### src/rtl/rc_pkg.sv
// rc_pkg -- shared definitions for the serial ripple-carry adder (rc_serial).
//   state_t   : controller state encoding (IDLE / RUN / DONE)
//   clog2     : counter width helper, never returns less than 1
//   width_ok  : legality check for the W / K parameter pair
package rc_pkg;

  typedef enum logic [1:0] {
    IDLE = 2'd0,
    RUN  = 2'd1,
    DONE = 2'd2
  } state_t;

  // Bits needed to count 0..n-1; a single-slice adder still gets a 1-bit counter.
  function automatic int clog2(input int n);
    int r;
    r = 0;
    for (int i = 0; i < 31; i++) begin
      if ((1 << i) < n) r = i + 1;
    end
    return (r < 1) ? 1 : r;
  endfunction

  // The operand must split into a whole number of K-bit slices.
  function automatic bit width_ok(input int w, input int k);
    return (w >= 1) && (k >= 1) && ((w % k) == 0);
  endfunction

endpackage

### src/rtl/rc_slice.sv
// rc_slice -- combinational K-bit ripple-carry slice built from rc-style
// generate (a & b) and propagate (a | b) terms.
// Ports:
//   a, b   : K-bit operand slices
//   ci     : carry into bit 0 of the slice
//   sum    : K-bit slice sum
//   co     : carry out of bit K-1
//   c_msb  : carry into bit K-1 (needed for signed overflow on the top slice)
module rc_slice #(
  parameter int K = 1
) (
  input  logic [K-1:0] a,
  input  logic [K-1:0] b,
  input  logic         ci,
  output logic [K-1:0] sum,
  output logic         co,
  output logic         c_msb
);

  logic [K-1:0] g;
  logic [K-1:0] p;
  logic [K:0]   c;

  assign g    = a & b;
  assign p    = a | b;
  assign c[0] = ci;

  for (genvar i = 0; i < K; i++) begin : g_bit
    assign c[i+1] = g[i] | (p[i] & c[i]);
    assign sum[i] = a[i] ^ b[i] ^ c[i];
  end

  assign co    = c[K];
  assign c_msb = c[K-1];

endmodule

### src/rtl/rc_serial.sv
// rc_serial -- multi-cycle W-bit adder, K bits per clock, LSB slice first,
// with a start/busy/done handshake.
// Ports:
//   clock, reset : clock and synchronous active-high reset
//   start        : request, only looked at in IDLE
//   x, y, cin    : operands, captured when start is accepted
//   busy         : high whenever the controller is not IDLE
//   done         : one-cycle pulse when s/cout hold a fresh result
//   s, cout      : registered sum and carry-out, held until the next result
//   ovf          : signed overflow, present only when RC_SERIAL_OVF_EN is defined
module rc_serial
  import rc_pkg::*;
#(
  parameter int W = 8,
  parameter int K = 1
) (
  input  logic         clock,
  input  logic         reset,
  input  logic         start,
  input  logic [W-1:0] x,
  input  logic [W-1:0] y,
  input  logic         cin,
  output logic         busy,
  output logic         done,
  output logic [W-1:0] s,
  output logic         cout
`ifdef RC_SERIAL_OVF_EN
  ,
  output logic         ovf
`endif
);

  localparam int N  = W / K;
  localparam int CW = clog2(N);
  localparam logic [CW-1:0] LAST = CW'(N - 1);

  if (!width_ok(W, K)) begin : g_bad_width
    $error("rc_serial: W must be a positive multiple of K");
  end

  state_t        state;
  state_t        state_nxt;
  logic [W-1:0]  xs;
  logic [W-1:0]  ys;
  logic [W-1:0]  sum_sr;
  logic [W-1:0]  sum_full;
  logic          carry;
  logic [CW-1:0] cnt;
  logic [K-1:0]  slice_sum;
  logic          slice_co;
  logic          slice_cmsb;
  logic          last;

  rc_slice #(.K(K)) u_slice (
    .a     (xs[K-1:0]),
    .b     (ys[K-1:0]),
    .ci    (carry),
    .sum   (slice_sum),
    .co    (slice_co),
    .c_msb (slice_cmsb)
  );

  assign last = (cnt == LAST);

  // New slice enters at the top; after N shifts the sum is LSB-aligned.
  if (N == 1) begin : g_one_slice
    assign sum_full = slice_sum;
  end else begin : g_multi_slice
    assign sum_full = {slice_sum, sum_sr[W-1:K]};
  end

  // The lowest slice of sum_sr is shifted out without being read.
  logic [K-1:0] unused_sr_low;
  assign unused_sr_low = sum_sr[K-1:0];

`ifndef RC_SERIAL_OVF_EN
  logic unused_cmsb;
  assign unused_cmsb = slice_cmsb;
`endif

  always_ff @(posedge clock) begin
    if (reset) state <= IDLE;
    else       state <= state_nxt;
  end

  always_comb begin
    state_nxt = state;
    case (state)
      IDLE:    if (start) state_nxt = RUN;
      RUN:     if (last)  state_nxt = DONE;
      DONE:    state_nxt = IDLE;
      default: state_nxt = IDLE;
    endcase
  end

  always_comb begin
    busy = (state != IDLE);
    done = (state == DONE);
  end

  always_ff @(posedge clock) begin
    if (reset) begin
      xs     <= '0;
      ys     <= '0;
      sum_sr <= '0;
      carry  <= 1'b0;
      cnt    <= '0;
      s      <= '0;
      cout   <= 1'b0;
`ifdef RC_SERIAL_OVF_EN
      ovf    <= 1'b0;
`endif
    end else begin
      case (state)
        IDLE: begin
          if (start) begin
            xs    <= x;
            ys    <= y;
            carry <= cin;
            cnt   <= '0;
          end
        end
        RUN: begin
          xs     <= xs >> K;
          ys     <= ys >> K;
          carry  <= slice_co;
          sum_sr <= sum_full;
          cnt    <= cnt + 1'b1;
          if (last) begin
            s    <= sum_full;
            cout <= slice_co;
`ifdef RC_SERIAL_OVF_EN
            // Top slice: carry into the MSB differs from carry out on signed overflow.
            ovf  <= slice_cmsb ^ slice_co;
`endif
          end
        end
        default: ;
      endcase
    end
  end

endmodule

### config.mk
export PLATFORM = asap7
export DESIGN_NAME = rc_serial
export DESIGN_NICKNAME = d
export VERILOG_FILES = /design/src/rtl/rc_pkg.sv /design/src/rtl/rc_slice.sv /design/src/rtl/rc_serial.sv
export SDC_FILE = /design/constraint.sdc
export NUM_CORES = 1
export LEC_CHECK = 0
export BUFFER_PORTS_ARGS = -buffer_cell BUFx2_ASAP7_75t_R
export CAP_MARGIN = 20
export CORE_UTILIZATION = 50
export CORNER = BC
export DETAILED_ROUTE_END_ITERATION = 6
export PLACE_DENSITY = 0.78
export SKIP_LAST_GASP = 1
export SYNTH_ARGS = -nofsm -noshare
export SYNTH_HDL_FRONTEND = slang
export SYNTH_SLANG_ARGS = --single-unit
### constraint.sdc
# times in ps, capacitances in fF
create_clock -name clock -period 167 [get_ports clock]
set_input_delay 8.35 -clock clock [delete_from_list [all_inputs] [get_ports clock]]
set_output_delay 8.35 -clock clock [all_outputs]
set_load 3 [all_outputs]
==> results_tabular.tex, run 1 <==
\begin{tabular}{lr}
\hline
Metric & Value \\
\hline
\multicolumn{2}{l}{\textbf{Run status}} \\
Status & complete, no violations \\
\multicolumn{2}{l}{\textbf{Finish}} \\
Final Non-Filler Cells & roughly 290 \\
Number of antenna cells inserted & 0 \\
Final \#Nets & 262 \\
Post-route cell area & 31.6 um2 \\
Layout Utilization & 66.7\% \\
Share of cells above drive strength 1 & 48.8\% \\
Layout-stage area growth over the synthesis result & 25.8\% \\
\multicolumn{2}{l}{\textbf{Die}} \\
Area of the core region & around 47 um2 \\
Number of standard-cell rows in the floorplan & 25 \\
Die height & 9.09 um \\
Ports & 31 \\
Die X-Extent & around 9.1 um \\
Total Die Area & 82.6 um2 \\
Starting density of the core & 53.0\% \\
\multicolumn{2}{l}{\textbf{Pwr}} \\
Internal power & around 0.5 mW \\
Combinational power share & 18.4\% \\
Psw & 0.189 mW \\
VDD IR-drop max & between 5 and 6 mV \\
Clock network power share & 28.0\% \\
Switching Share & 26.9\% \\
Power share of the sequential group & between 50\% and 60\% \\
Leak pwr & 18.0 nW \\
Total chip power & between 0.7 and 0.8 mW \\
Power density over the cells & $\sim$22,000 nW/um2 \\
\multicolumn{2}{l}{\textbf{Worst setup path}} \\
Startpoint class of the critical path & flop \\
Arrival time of the worst setup path & 187 ps \\
Capture point of the worst reg-to-reg path & ys[0]\$\_SDFFE\_PP0P\_ \\
Crit path required time & 192 ps \\
Worst path slowest cell & DFFHQNx1\_ASAP7\_75t\_R \\
Maximum cell stage delay along the critical path & 44 ps \\
Setup crit end kind & flop \\
Worst-path maximum fanout & 26 \\
Crit. path cell count & 6 \\
R2r setup slk & 5 ps \\
CP bufs+invs & 3 \\
R2r worst-path depth & 6 \\
Crit path max-delay family & buffers and inverters \\
Startpoint of the lowest-slack register-to-register path & state[0]\$\_SDFFE\_PP0P\_ \\
Kind of critical path & reg2reg \\
Worst-path cell chain & BUFx3 > INVx4 > NAND2x1 > BUFx6f > OA21x2 > AOI221x1 \\
\multicolumn{2}{l}{\textbf{Drt}} \\
Detailed router's first-iteration violation count & 35 \\
Drc violations & 0 \\
Routed length on M2 & 164 um \\
Via Count & 1,790 \\
Sum of M4 wire segment lengths after detailed routing & approximately 32 um \\
Initial DRT Pass Iterations & 2 \\
M3 Wirelength & between 200 and 250 um \\
Routed length per placed instance & 1.51 um \\
Number of antenna-violating nets in the routed design & 0 \\
Detailed-route vias per instance & 6.13 \\
WL final & 442 um \\
\multicolumn{2}{l}{\textbf{Logic synthesis}} \\
Synth top area cells & DFFHQNx1\_ASAP7\_75t\_R, AOI221x1\_ASAP7\_75t\_R, OA211x2\_ASAP7\_75t\_R \\
Post-Syn Instances & 177 \\
Average instance area after synthesis & 0.142 um2 \\
Synthesized flop and latch total & 38 \\
Synthesis warning total & 1 \\
Proportion of synthesized chip area in sequential cells & $\sim$44\% \\
Async set-or-reset flop fraction in the synthesized netlist & 0\% \\
Distinct cell type count of the synthesized netlist & 21 \\
Top cell type's share of synthesized area & roughly 44\% \\
Post-synth design cell area & about 25 um2 \\
Most frequent cells after synthesis & DFFHQNx1\_ASAP7\_75t\_R, INVx1\_ASAP7\_75t\_R, NAND2x1\_ASAP7\_75t\_R, OA211x2\_ASAP7\_75t\_R, OA21x2\_ASAP7\_75t\_R \\
Yosys top cell by area & DFFHQNx1\_ASAP7\_75t\_R \\
Syn Nets & 198 \\
Library cell with the highest instance count after synthesis & DFFHQNx1\_ASAP7\_75t\_R \\
Predominant post-synthesis flop cell & DFFHQNx1\_ASAP7\_75t\_R \\
\multicolumn{2}{l}{\textbf{STA}} \\
Worst-margin pin slew & 87.3 ps \\
Final-layout worst hold slack & 0.0348 ps \\
Smallest setup slack after layout & roughly 5.0 ps \\
Final-layout setup total negative slack & 0 ps \\
Unrepaired setup endpoints after global routing & no \\
Setup-failing EPs final & 0 \\
Final Hold Violating Endpoints & 0 \\
Period Utilization, post-route & just under 100\% \\
Max-slew violations & 0 \\
Worst rel slew slack & between 70\% and 80\% \\
Achievable Freq & 6.17 GHz \\
Final critical path time including I/O delays and setup & between 150 and 200 ps \\
Final setup skew & $\sim$3.4 ps \\
\multicolumn{2}{l}{\textbf{Global route}} \\
Via count of the first global-routing pass & 1,757 \\
Global-route wire length before repair & roughly 730 um \\
Maximum number of pins on one net before global-route repair & 27 \\
Remaining global-route overflow & 0 \\
All-layer global routing usage & 7.08\% \\
\multicolumn{2}{l}{\textbf{Place}} \\
IO Port Bufs & 30 \\
Half-perimeter wire length of the detailed placement result & 315 um \\
Gp weighted congestion & 0.497 \\
Placed cell count & 256 \\
Placed standard-cell area & 28.9 um2 \\
Post-Place Worst Slack & between 10 and 15 ps \\
\multicolumn{2}{l}{\textbf{Run}} \\
Max-cap violations & 0 \\
\multicolumn{2}{l}{\textbf{CTS}} \\
Bufs on Longest Clock Path & 2 \\
Total clock buffers created by CTS & 5 \\
Clk pin slew, worst setup/hold paths & 26 ps \\
H-tree depth & 2 \\
Clock tree from TritonCTS & done \\
Clock root cell & BUFx2\_ASAP7\_75t\_R \\
Total of cells resized after clock tree synthesis & 0 \\
Clock latency at the later pin of the worst-skew pair & 38 ps \\
TritonCTS Sinks & 38 \\
\multicolumn{2}{l}{\textbf{Hold path}} \\
Instance count along the most critical hold path & 4 \\
Path class of the lowest-slack min-delay path & in2reg \\
Hold Path End & xs[2]\$\_SDFFE\_PP0P\_ \\
Hold\_sp & x[2] \\
\hline
\end{tabular}
[final cells by class]
cell class / instances / area [um2]
tap: 50 / 1.46
timing repair buffer: 69 / 5.31
clock buffer: 8 / 0.714
fill: 233 / 15.8
inverter: 26 / 1.18
sequential: 38 / 11.1
multi-input combinational: 101 / 11.9
[flip-flops by register name, summed over array words and instances, names as in the netlist]
| signal | cells |
|---|---|
| carry | 1 |
| cnt | 3 |
| cout | 1 |
| s | 8 |
| state | 2 |
| sum_sr | 7 |
| xs | 8 |
| ys | 8 |
[tightest hold or removal path: stages]
cell and delay [ps]:
BUFx2_ASAP7_75t_R 10, BUFx2_ASAP7_75t_R 12, NAND2x1_ASAP7_75t_R 9, AOI221x1_ASAP7_75t_R 11
[logic make-up (layout without fill, tap and decap cells)]
| family | count (synthesis) | in the layout | share of synthesized area (%) |
|---|---|---|---|
| buffers and inverters | 38 | 103 | 8.65 |
| adders and majority gates | 1 | 1 | 0.813 |
| AOI/OAI and AO/OA | 63 | 63 | 33.1 |
| DFF | 38 | 38 | 44.1 |
| and+or+nand+nor | 37 | 37 | 13.3 |
[cell usage in the layout, fill, tap and decap left out, drive strengths merged]
cell,count
AOI221,15
DFFHQN,38
NAND2,22
NOR2,1
OR3,6
AOI211,1
AO22,2
INV,26
AND3,2
OA211,19
FA,1
AND2,3
AO21,7
OR4,3
BUF,77
OAI21,3
OA21,16
[power by group through the flow]
stage | clock network, mW | logic (mW) | registers (mW)
6_report | 0.197 | 0.129 | 0.377
5_1_grt | 0.209 | 0.135 | 0.378
4_1_cts | 0.198 | 0.127 | 0.377
3_5_place_dp | 0 | 0.115 | 0.390
3_3_place_gp | 0 | 0.113 | 0.390
2_1_floorplan | 0 | 0.0893 | 0.391
[layer usage]
metal  track usage, %  part of all wire [%]  up-vias
M1                  -                     -      747
M2               14.5                    37      951
M3               14.5                    51       72
M4               2.64                   7.2       20
M5               2.71                   3.8        0
M6                  0                     0        0
M7                  0                     0        -
[timing repair]
action / CTS / global route
hold endpoints to repair: 18 / 4
setup buffers: 0 / 0
hold buffers: 24 / 4
endpoints found under the setup margin: 0 / 0
[worst max path at each step]
stage	startpoint	to	slack [ps]
after floorplan	state[0]$_SDFFE_PP0P_	state[1]$_SDFFE_PP0P_	3
after global placement	state[0]$_SDFFE_PP0P_	cnt[1]$_SDFFE_PP0P_	13
after detailed placement	state[0]$_SDFFE_PP0P_	cnt[1]$_SDFFE_PP0P_	12
after CTS	state[0]$_SDFFE_PP0P_	ys[4]$_SDFFE_PP0P_	8
after global routing	state[0]$_SDFFE_PP0P_	xs[3]$_SDFFE_PP0P_	2
final	state[0]$_SDFFE_PP0P_	ys[0]$_SDFFE_PP0P_	5
No activity file was read; power rests on OpenSTA's default activity.
==> inputs of run 2 (changes only) <==
--- a/config.mk
+++ b/config.mk
@@ -5,12 +5,12 @@
 export SDC_FILE = /design/constraint.sdc
 export NUM_CORES = 1
 export LEC_CHECK = 0
-export BUFFER_PORTS_ARGS = -buffer_cell BUFx2_ASAP7_75t_R
 export CAP_MARGIN = 20
 export CORE_UTILIZATION = 50
 export CORNER = BC
 export DETAILED_ROUTE_END_ITERATION = 6
-export PLACE_DENSITY = 0.78
+export DONT_BUFFER_PORTS = 1
+export PLACE_DENSITY = 0.72
 export SKIP_LAST_GASP = 1
 export SYNTH_ARGS = -nofsm -noshare
 export SYNTH_HDL_FRONTEND = slang
==> constraint.sdc (replaced) <==
# times in ps, capacitances in fF
create_clock -name clock -period 167 [get_ports clock]
set_input_delay 8.35 -clock clock [delete_from_list [all_inputs] [get_ports clock]]
set_output_delay 8.35 -clock clock [all_outputs]
set_load 10 [all_outputs]
==> run 2 against run 1 <==
  * Total power rose by 0.97%
  * First-iteration DRC count rose by 17%
  * Sequential share of layout area is 0.75 points lower
  * Non-clock buffer count increased by 5
  * Worst hold slack better by 1.7 ps
  * Combinational power rose by 5%
  * Utilization is 1.5 points higher
  * Register-to-register slack better by 3 ps
  * Via count grew 4.0%
  * Highest routed layer unchanged
==> results_tabular.tex, run 2 (same netlist as run 1, synthesis figures left out) <==
\begin{tabular}{lr}
\hline
Metric & Value \\
\hline
\multicolumn{2}{l}{\textbf{CTS}} \\
Clk pin slew, worst setup/hold paths & 26 ps \\
Bufs on Longest Clock Path & 2 \\
Total clock buffers created by CTS & 5 \\
Clock latency at the later pin of the worst-skew pair & 39 ps \\
Clock tree from TritonCTS & done \\
H-tree depth & 2 \\
Clock root cell & BUFx2\_ASAP7\_75t\_R \\
TritonCTS Sinks & 38 \\
\multicolumn{2}{l}{\textbf{Global route}} \\
Remaining global-route overflow & 0 \\
Global-route wire length before repair & 799 um \\
Maximum number of pins on one net before global-route repair & 41 \\
All-layer global routing usage & 7.81\% \\
Via count of the first global-routing pass & approximately 1,800 \\
\multicolumn{2}{l}{\textbf{STA}} \\
Setup-failing EPs final & 0 \\
Worst-margin pin slew & $\sim$88 ps \\
Period Utilization, post-route & 96.6\% \\
Final setup skew & about 3.3 ps \\
Worst rel slew slack & 72.5\% \\
Final Hold Violating Endpoints & 0 \\
Final critical path time including I/O delays and setup & about 160 ps \\
Max-slew violations & 0 \\
Achievable Freq & between 6 and 7 GHz \\
Final-layout setup total negative slack & 0 ps \\
Unrepaired setup endpoints after global routing & no \\
Smallest setup slack after layout & approximately 5.6 ps \\
\multicolumn{2}{l}{\textbf{Drt}} \\
Initial DRT Pass Iterations & 2 \\
Detailed router's first-iteration violation count & just over 40 \\
Drc violations & 0 \\
Routed length on M2 & 180 um \\
Number of antenna-violating nets in the routed design & 0 \\
Sum of M4 wire segment lengths after detailed routing & $\sim$45 um \\
Via Count & $\sim$1,900 \\
WL final & 479 um \\
Detailed-route vias per instance & 6.27 \\
Routed length per placed instance & 1.61 um \\
M3 Wirelength & 228 um \\
\multicolumn{2}{l}{\textbf{Place}} \\
Post-Place Worst Slack & 5.88 ps \\
Half-perimeter wire length of the detailed placement result & 280 um \\
Gp weighted congestion & 0.500 \\
IO Port Bufs & 0 \\
\multicolumn{2}{l}{\textbf{Worst setup path}} \\
Kind of critical path & reg2out \\
Setup crit end kind & output pin \\
Arrival time of the worst setup path & 153 ps \\
Worst-path cell chain & INVx1 > BUFx3 > AND2x2 \\
Startpoint class of the critical path & flop \\
Maximum cell stage delay along the critical path & 46 ps \\
Worst path slowest cell & DFFHQNx2\_ASAP7\_75t\_R \\
Worst-path maximum fanout & 7 \\
Crit path required time & 159 ps \\
\multicolumn{2}{l}{\textbf{Run status}} \\
Status & complete, no violations \\
\multicolumn{2}{l}{\textbf{Die}} \\
Die X-Extent & 9.09 um \\
Number of standard-cell rows in the floorplan & 25 \\
Die height & 9.09 um \\
Total Die Area & 82.6 um2 \\
Area of the core region & between 40 and 50 um2 \\
Ports & 31 \\
Starting density of the core & 53.0\% \\
\multicolumn{2}{l}{\textbf{Finish}} \\
Most frequent cells in the layout & BUFx2\_ASAP7\_75t\_R, DFFHQNx1\_ASAP7\_75t\_R, INVx1\_ASAP7\_75t\_R \\
Number of antenna cells inserted & 0 \\
Registers with the most flip-flops & s (8), xs (8), ys (8) \\
Final \#Nets & about 270 \\
Leading cell type in the layout, fill and taps excluded & BUFx2\_ASAP7\_75t\_R \\
Layout-stage area growth over the synthesis result & 28.7\% \\
Share of cells above drive strength 1 & 50.2\% \\
\multicolumn{2}{l}{\textbf{Pwr}} \\
VDD IR-drop max & roughly 5 mV \\
Leak pwr & 19.2 nW \\
Power density over the cells & 21,900 nW/um2 \\
\multicolumn{2}{l}{\textbf{Run}} \\
Max-cap violations & 0 \\
\multicolumn{2}{l}{\textbf{Hold path}} \\
Path class of the lowest-slack min-delay path & in2reg \\
\hline
\end{tabular}
[run 2: area by class of cell]
class | instances | area, um2
inverters | 26 | 1.18
well taps | 50 | 1.46
repair buffers | 74 | 6.02
clock buffers | 8 | 0.714
multi-input cells | 101 | 11.9
flip-flops and latches | 38 | 11.1
fillers | 233 | 15.0
[run 2: worst paths after layout]
check                                           start               endpoint  slack (ps)  cells after the start
worst max-delay path            state[1]$_SDFFE_PP0P_                   done           6                      3
worst min register to register     ys[6]$_SDFFE_PP0P_     ys[6]$_SDFFE_PP0P_          43                      1
worst min-delay path                             x[5]     xs[5]$_SDFFE_PP0P_           2                      4
worst max register to register  state[0]$_SDFFE_PP0P_  state[1]$_SDFFE_PP0P_           8                      4
[run 2: power breakdown]
group          internal (mW)  total (mW)  switching [mW]
sequential             0.365       0.377          0.0119
combinational         0.0680       0.135          0.0670
clock                 0.0835       0.198           0.114
total                  0.517       0.710           0.193
[run 2: critical path, delay by kind of cell, from the launching register on]
| kind | cells | cell delay (ps) |
|---|---|---|
| buf+inv | 2 | 37 |
| simple gates | 1 | 30 |
| flops | 1 | 46 |
[run 2: stage by stage]
step,std cells,instance area [um2],util (%),power (mW),hold slack [ps]
2_1_floorplan,177,25.1,-,0.482,16.5
3_3_place_gp,232,27.3,57.5,0.488,5.78
3_5_place_dp,232,27.3,57.5,0.489,5.40
4_1_cts,296,32.2,67.9,0.708,0.378
5_1_grt,297,32.3,68.2,0.726,0.470
6_report,297,32.3,68.2,0.710,1.76
[run 2: what timing repair did]
action | in CTS | in global routing
cloned | 0 | 1
endpoints found under the hold margin | 20 | 0
setup endpoints to repair | 2 | 15
hold buffers | 53 | 0
setup buffers | 3 | 0
resized for setup | 1 | 3
pin swaps | 0 | 1
[run 2: layer usage]
metal	GRT usage [%]	share of wire, %
M4	3.10	9.4
M6	0	0
M2	16.5	38
M3	15.2	48
M5	3.35	5.0
M7	0	0
==> inputs of run 3 (changes only) <==
==> constraint.sdc (replaced) <==
# times in ps, capacitances in fF
create_clock -name clock -period 167 [get_ports clock]
set_input_delay 0 -clock clock [delete_from_list [all_inputs] [get_ports clock]]
set_output_delay 0 -clock clock [all_outputs]
set_load 10 [all_outputs]
==> run 3 against run 2 <==
  * Wire length fell by 0.21%
  * Clock power barely moved
  * Utilization rose by 0.55 points
  * Clock-buffer cell count did not move
  * Register-to-register slack got worse by 4 ps
  * Worst hold slack improved by 1.1 ps
  * Non-clock buffer count rose by 5
  * Critical path type is now reg2reg
  * Critical endpoint is now ys[2]$_SDFFE_PP0P_
==> results_tabular.tex, run 3 (same netlist as run 1, synthesis figures left out) <==
\begin{tabular}{lr}
\hline
Metric & Value \\
\hline
\multicolumn{2}{l}{\textbf{Die}} \\
Ports & 31 \\
Area of the core region & 47.4 um2 \\
Die X-Extent & 9.09 um \\
Die height & 9.09 um \\
Number of standard-cell rows in the floorplan & 25 \\
Starting density of the core & 53.0\% \\
Total Die Area & about 83 um2 \\
\multicolumn{2}{l}{\textbf{Finish}} \\
Register area & 11.1 um2 \\
Most frequent cells in the layout & BUFx2\_ASAP7\_75t\_R, DFFHQNx1\_ASAP7\_75t\_R, INVx1\_ASAP7\_75t\_R \\
Multi-input gate area in the final layout & approximately 12 um2 \\
Layout-stage area growth over the synthesis result & 29.8\% \\
Layout Utilization & 68.8\% \\
Registers with the most flip-flops & s (8), xs (8), ys (8) \\
Number of antenna cells inserted & 0 \\
Share of cells above drive strength 1 & 51.2\% \\
Leading cell type in the layout, fill and taps excluded & BUFx2\_ASAP7\_75t\_R \\
Final \#Nets & 272 \\
Fillers & 221 \\
\multicolumn{2}{l}{\textbf{Hold path}} \\
Hold Path End & ys[4]\$\_SDFFE\_PP0P\_ \\
Instance count along the most critical hold path & 5 \\
Hold\_sp & y[4] \\
Path class of the lowest-slack min-delay path & in2reg \\
\multicolumn{2}{l}{\textbf{CTS}} \\
Clk pin slew, worst setup/hold paths & 26 ps \\
Clock latency at the later pin of the worst-skew pair & 39 ps \\
Total clock buffers created by CTS & 5 \\
H-tree depth & 2 \\
Bufs on Longest Clock Path & 2 \\
Clock root cell & BUFx2\_ASAP7\_75t\_R \\
Clock tree from TritonCTS & done \\
TritonCTS Sinks & 38 \\
\multicolumn{2}{l}{\textbf{Place}} \\
Gp weighted congestion & 0.500 \\
Half-perimeter wire length of the detailed placement result & 280 um \\
IO Port Bufs & 0 \\
Post-Place Worst Slack & 5.88 ps \\
\multicolumn{2}{l}{\textbf{Worst setup path}} \\
Setup crit end kind & flop \\
Startpoint class of the critical path & flop \\
R2r worst-path depth & 6 \\
R2r setup slk & 4 ps \\
Capture point of the worst reg-to-reg path & ys[2]\$\_SDFFE\_PP0P\_ \\
Worst-path maximum fanout & 40 \\
Startpoint of the lowest-slack register-to-register path & state[0]\$\_SDFFE\_PP0P\_ \\
Crit path required time & 194 ps \\
Arrival time of the worst setup path & 190 ps \\
Kind of critical path & reg2reg \\
\multicolumn{2}{l}{\textbf{Drt}} \\
M3 Wirelength & around 230 um \\
Via Count & roughly 1,800 \\
Detailed-route vias per instance & 6.12 \\
Initial DRT Pass Iterations & 4 \\
Drc violations & 0 \\
Detailed router's first-iteration violation count & 29 \\
Sum of M4 wire segment lengths after detailed routing & around 36 um \\
Routed length on M2 & 183 um \\
Number of antenna-violating nets in the routed design & 0 \\
WL final & between 400 and 500 um \\
Routed length per placed instance & around 1.6 um \\
\multicolumn{2}{l}{\textbf{Pwr}} \\
Leak pwr & approximately 19 nW \\
VDD IR-drop max & slightly below 5 mV \\
Power density over the cells & around 22,000 nW/um2 \\
\multicolumn{2}{l}{\textbf{Global route}} \\
Via count of the first global-routing pass & 1,866 \\
Remaining global-route overflow & 0 \\
All-layer global routing usage & 8.02\% \\
Global-route wire length before repair & around 800 um \\
Maximum number of pins on one net before global-route repair & 41 \\
\multicolumn{2}{l}{\textbf{Run}} \\
Max-cap violations & 0 \\
\multicolumn{2}{l}{\textbf{Run status}} \\
Status & complete, no violations \\
\multicolumn{2}{l}{\textbf{STA}} \\
Max-slew violations & 0 \\
Achievable Freq & slightly above 6 GHz \\
Worst-margin pin slew & 90.2 ps \\
Setup-failing EPs final & 0 \\
Final critical path time including I/O delays and setup & 163 ps \\
Smallest setup slack after layout & 3.70 ps \\
Worst rel slew slack & 71.8\% \\
Final-layout worst hold slack & around 2.8 ps \\
Final Hold Violating Endpoints & 0 \\
Final-layout setup total negative slack & 0 ps \\
Period Utilization, post-route & 97.8\% \\
Final setup skew & 3.01 ps \\
\hline
\end{tabular}
[run 3: changes by cell type in the layout (fill, tap and decap cells not counted), sizes merged]
cell	before	now
BUF	82	87
[run 3: worst max-delay path by stage]
stage / from / slack [ps] / depth (start not counted) / endpoint
after floorplan: state[0]$_SDFFE_PP0P_ / 2 / 4 / state[1]$_SDFFE_PP0P_
after global placement: state[0]$_SDFFE_PP0P_ / 9 / 6 / ys[2]$_SDFFE_PP0P_
after detailed placement: state[0]$_SDFFE_PP0P_ / 6 / 6 / cnt[1]$_SDFFE_PP0P_
after CTS: state[0]$_SDFFE_PP0P_ / 4 / 6 / ys[2]$_SDFFE_PP0P_
after global routing: state[0]$_SDFFE_PP0P_ / -1 / 6 / ys[5]$_SDFFE_PP0P_
final: state[0]$_SDFFE_PP0P_ / 4 / 6 / ys[2]$_SDFFE_PP0P_
[run 3: layer usage]
metal  share of wire [%]  global-route usage [%]  vias to the layer above
M5                   5.0                    3.35                        0
M6                     0                       0                        0
M3                    49                    16.0                       86
M1                     -                       -                      767
M2                    38                    16.9                      970
M4                   7.5                    2.84                       26
M7                     0                       0                        -
[run 3: power breakdown]
group / internal, mW / switching [mW] / total (mW)
sequential: 0.365 / 0.0119 / 0.377
combinational: 0.0693 / 0.0677 / 0.137
clock: 0.0834 / 0.115 / 0.198
[run 3: repair_timing]
action / 4_1_cts / 5_1_grt
pin swaps: 0 / 3
setup buffers: 3 / 0
endpoints found under the hold margin: 21 / 0
gates resized for setup: 1 / 2
setup endpoints to repair: 1 / 15
gates cloned: 0 / 0
hold buffers: 59 / 0
[run 3: final cells by class]
type,count,share of cell area (%)
well taps,50,4.47
clock buffers,8,2.19
repair buffers,79,19.3
multi-input cells,101,36.4
inverters,26,3.62
flip-flops and latches,38,34.0
[run 3: through the flow]
step | power [mW] | cells | instance area [um2]
final | 0.712 | 302 | 32.6
after global routing | 0.728 | 302 | 32.6
after CTS | 0.711 | 302 | 32.5
after detailed placement | 0.489 | 232 | 27.3
after global placement | 0.488 | 232 | 27.3
after floorplan | 0.482 | 177 | 25.1
[run 3: critical path: stages, from the launching register on]
cell and delay, ps:
DFFHQNx1_ASAP7_75t_R 46, BUFx6f_ASAP7_75t_R 19, INVx4_ASAP7_75t_R 9, NAND2x1_ASAP7_75t_R 9
BUFx10_ASAP7_75t_R 23, OA21x2_ASAP7_75t_R 25, AOI221x1_ASAP7_75t_R 11
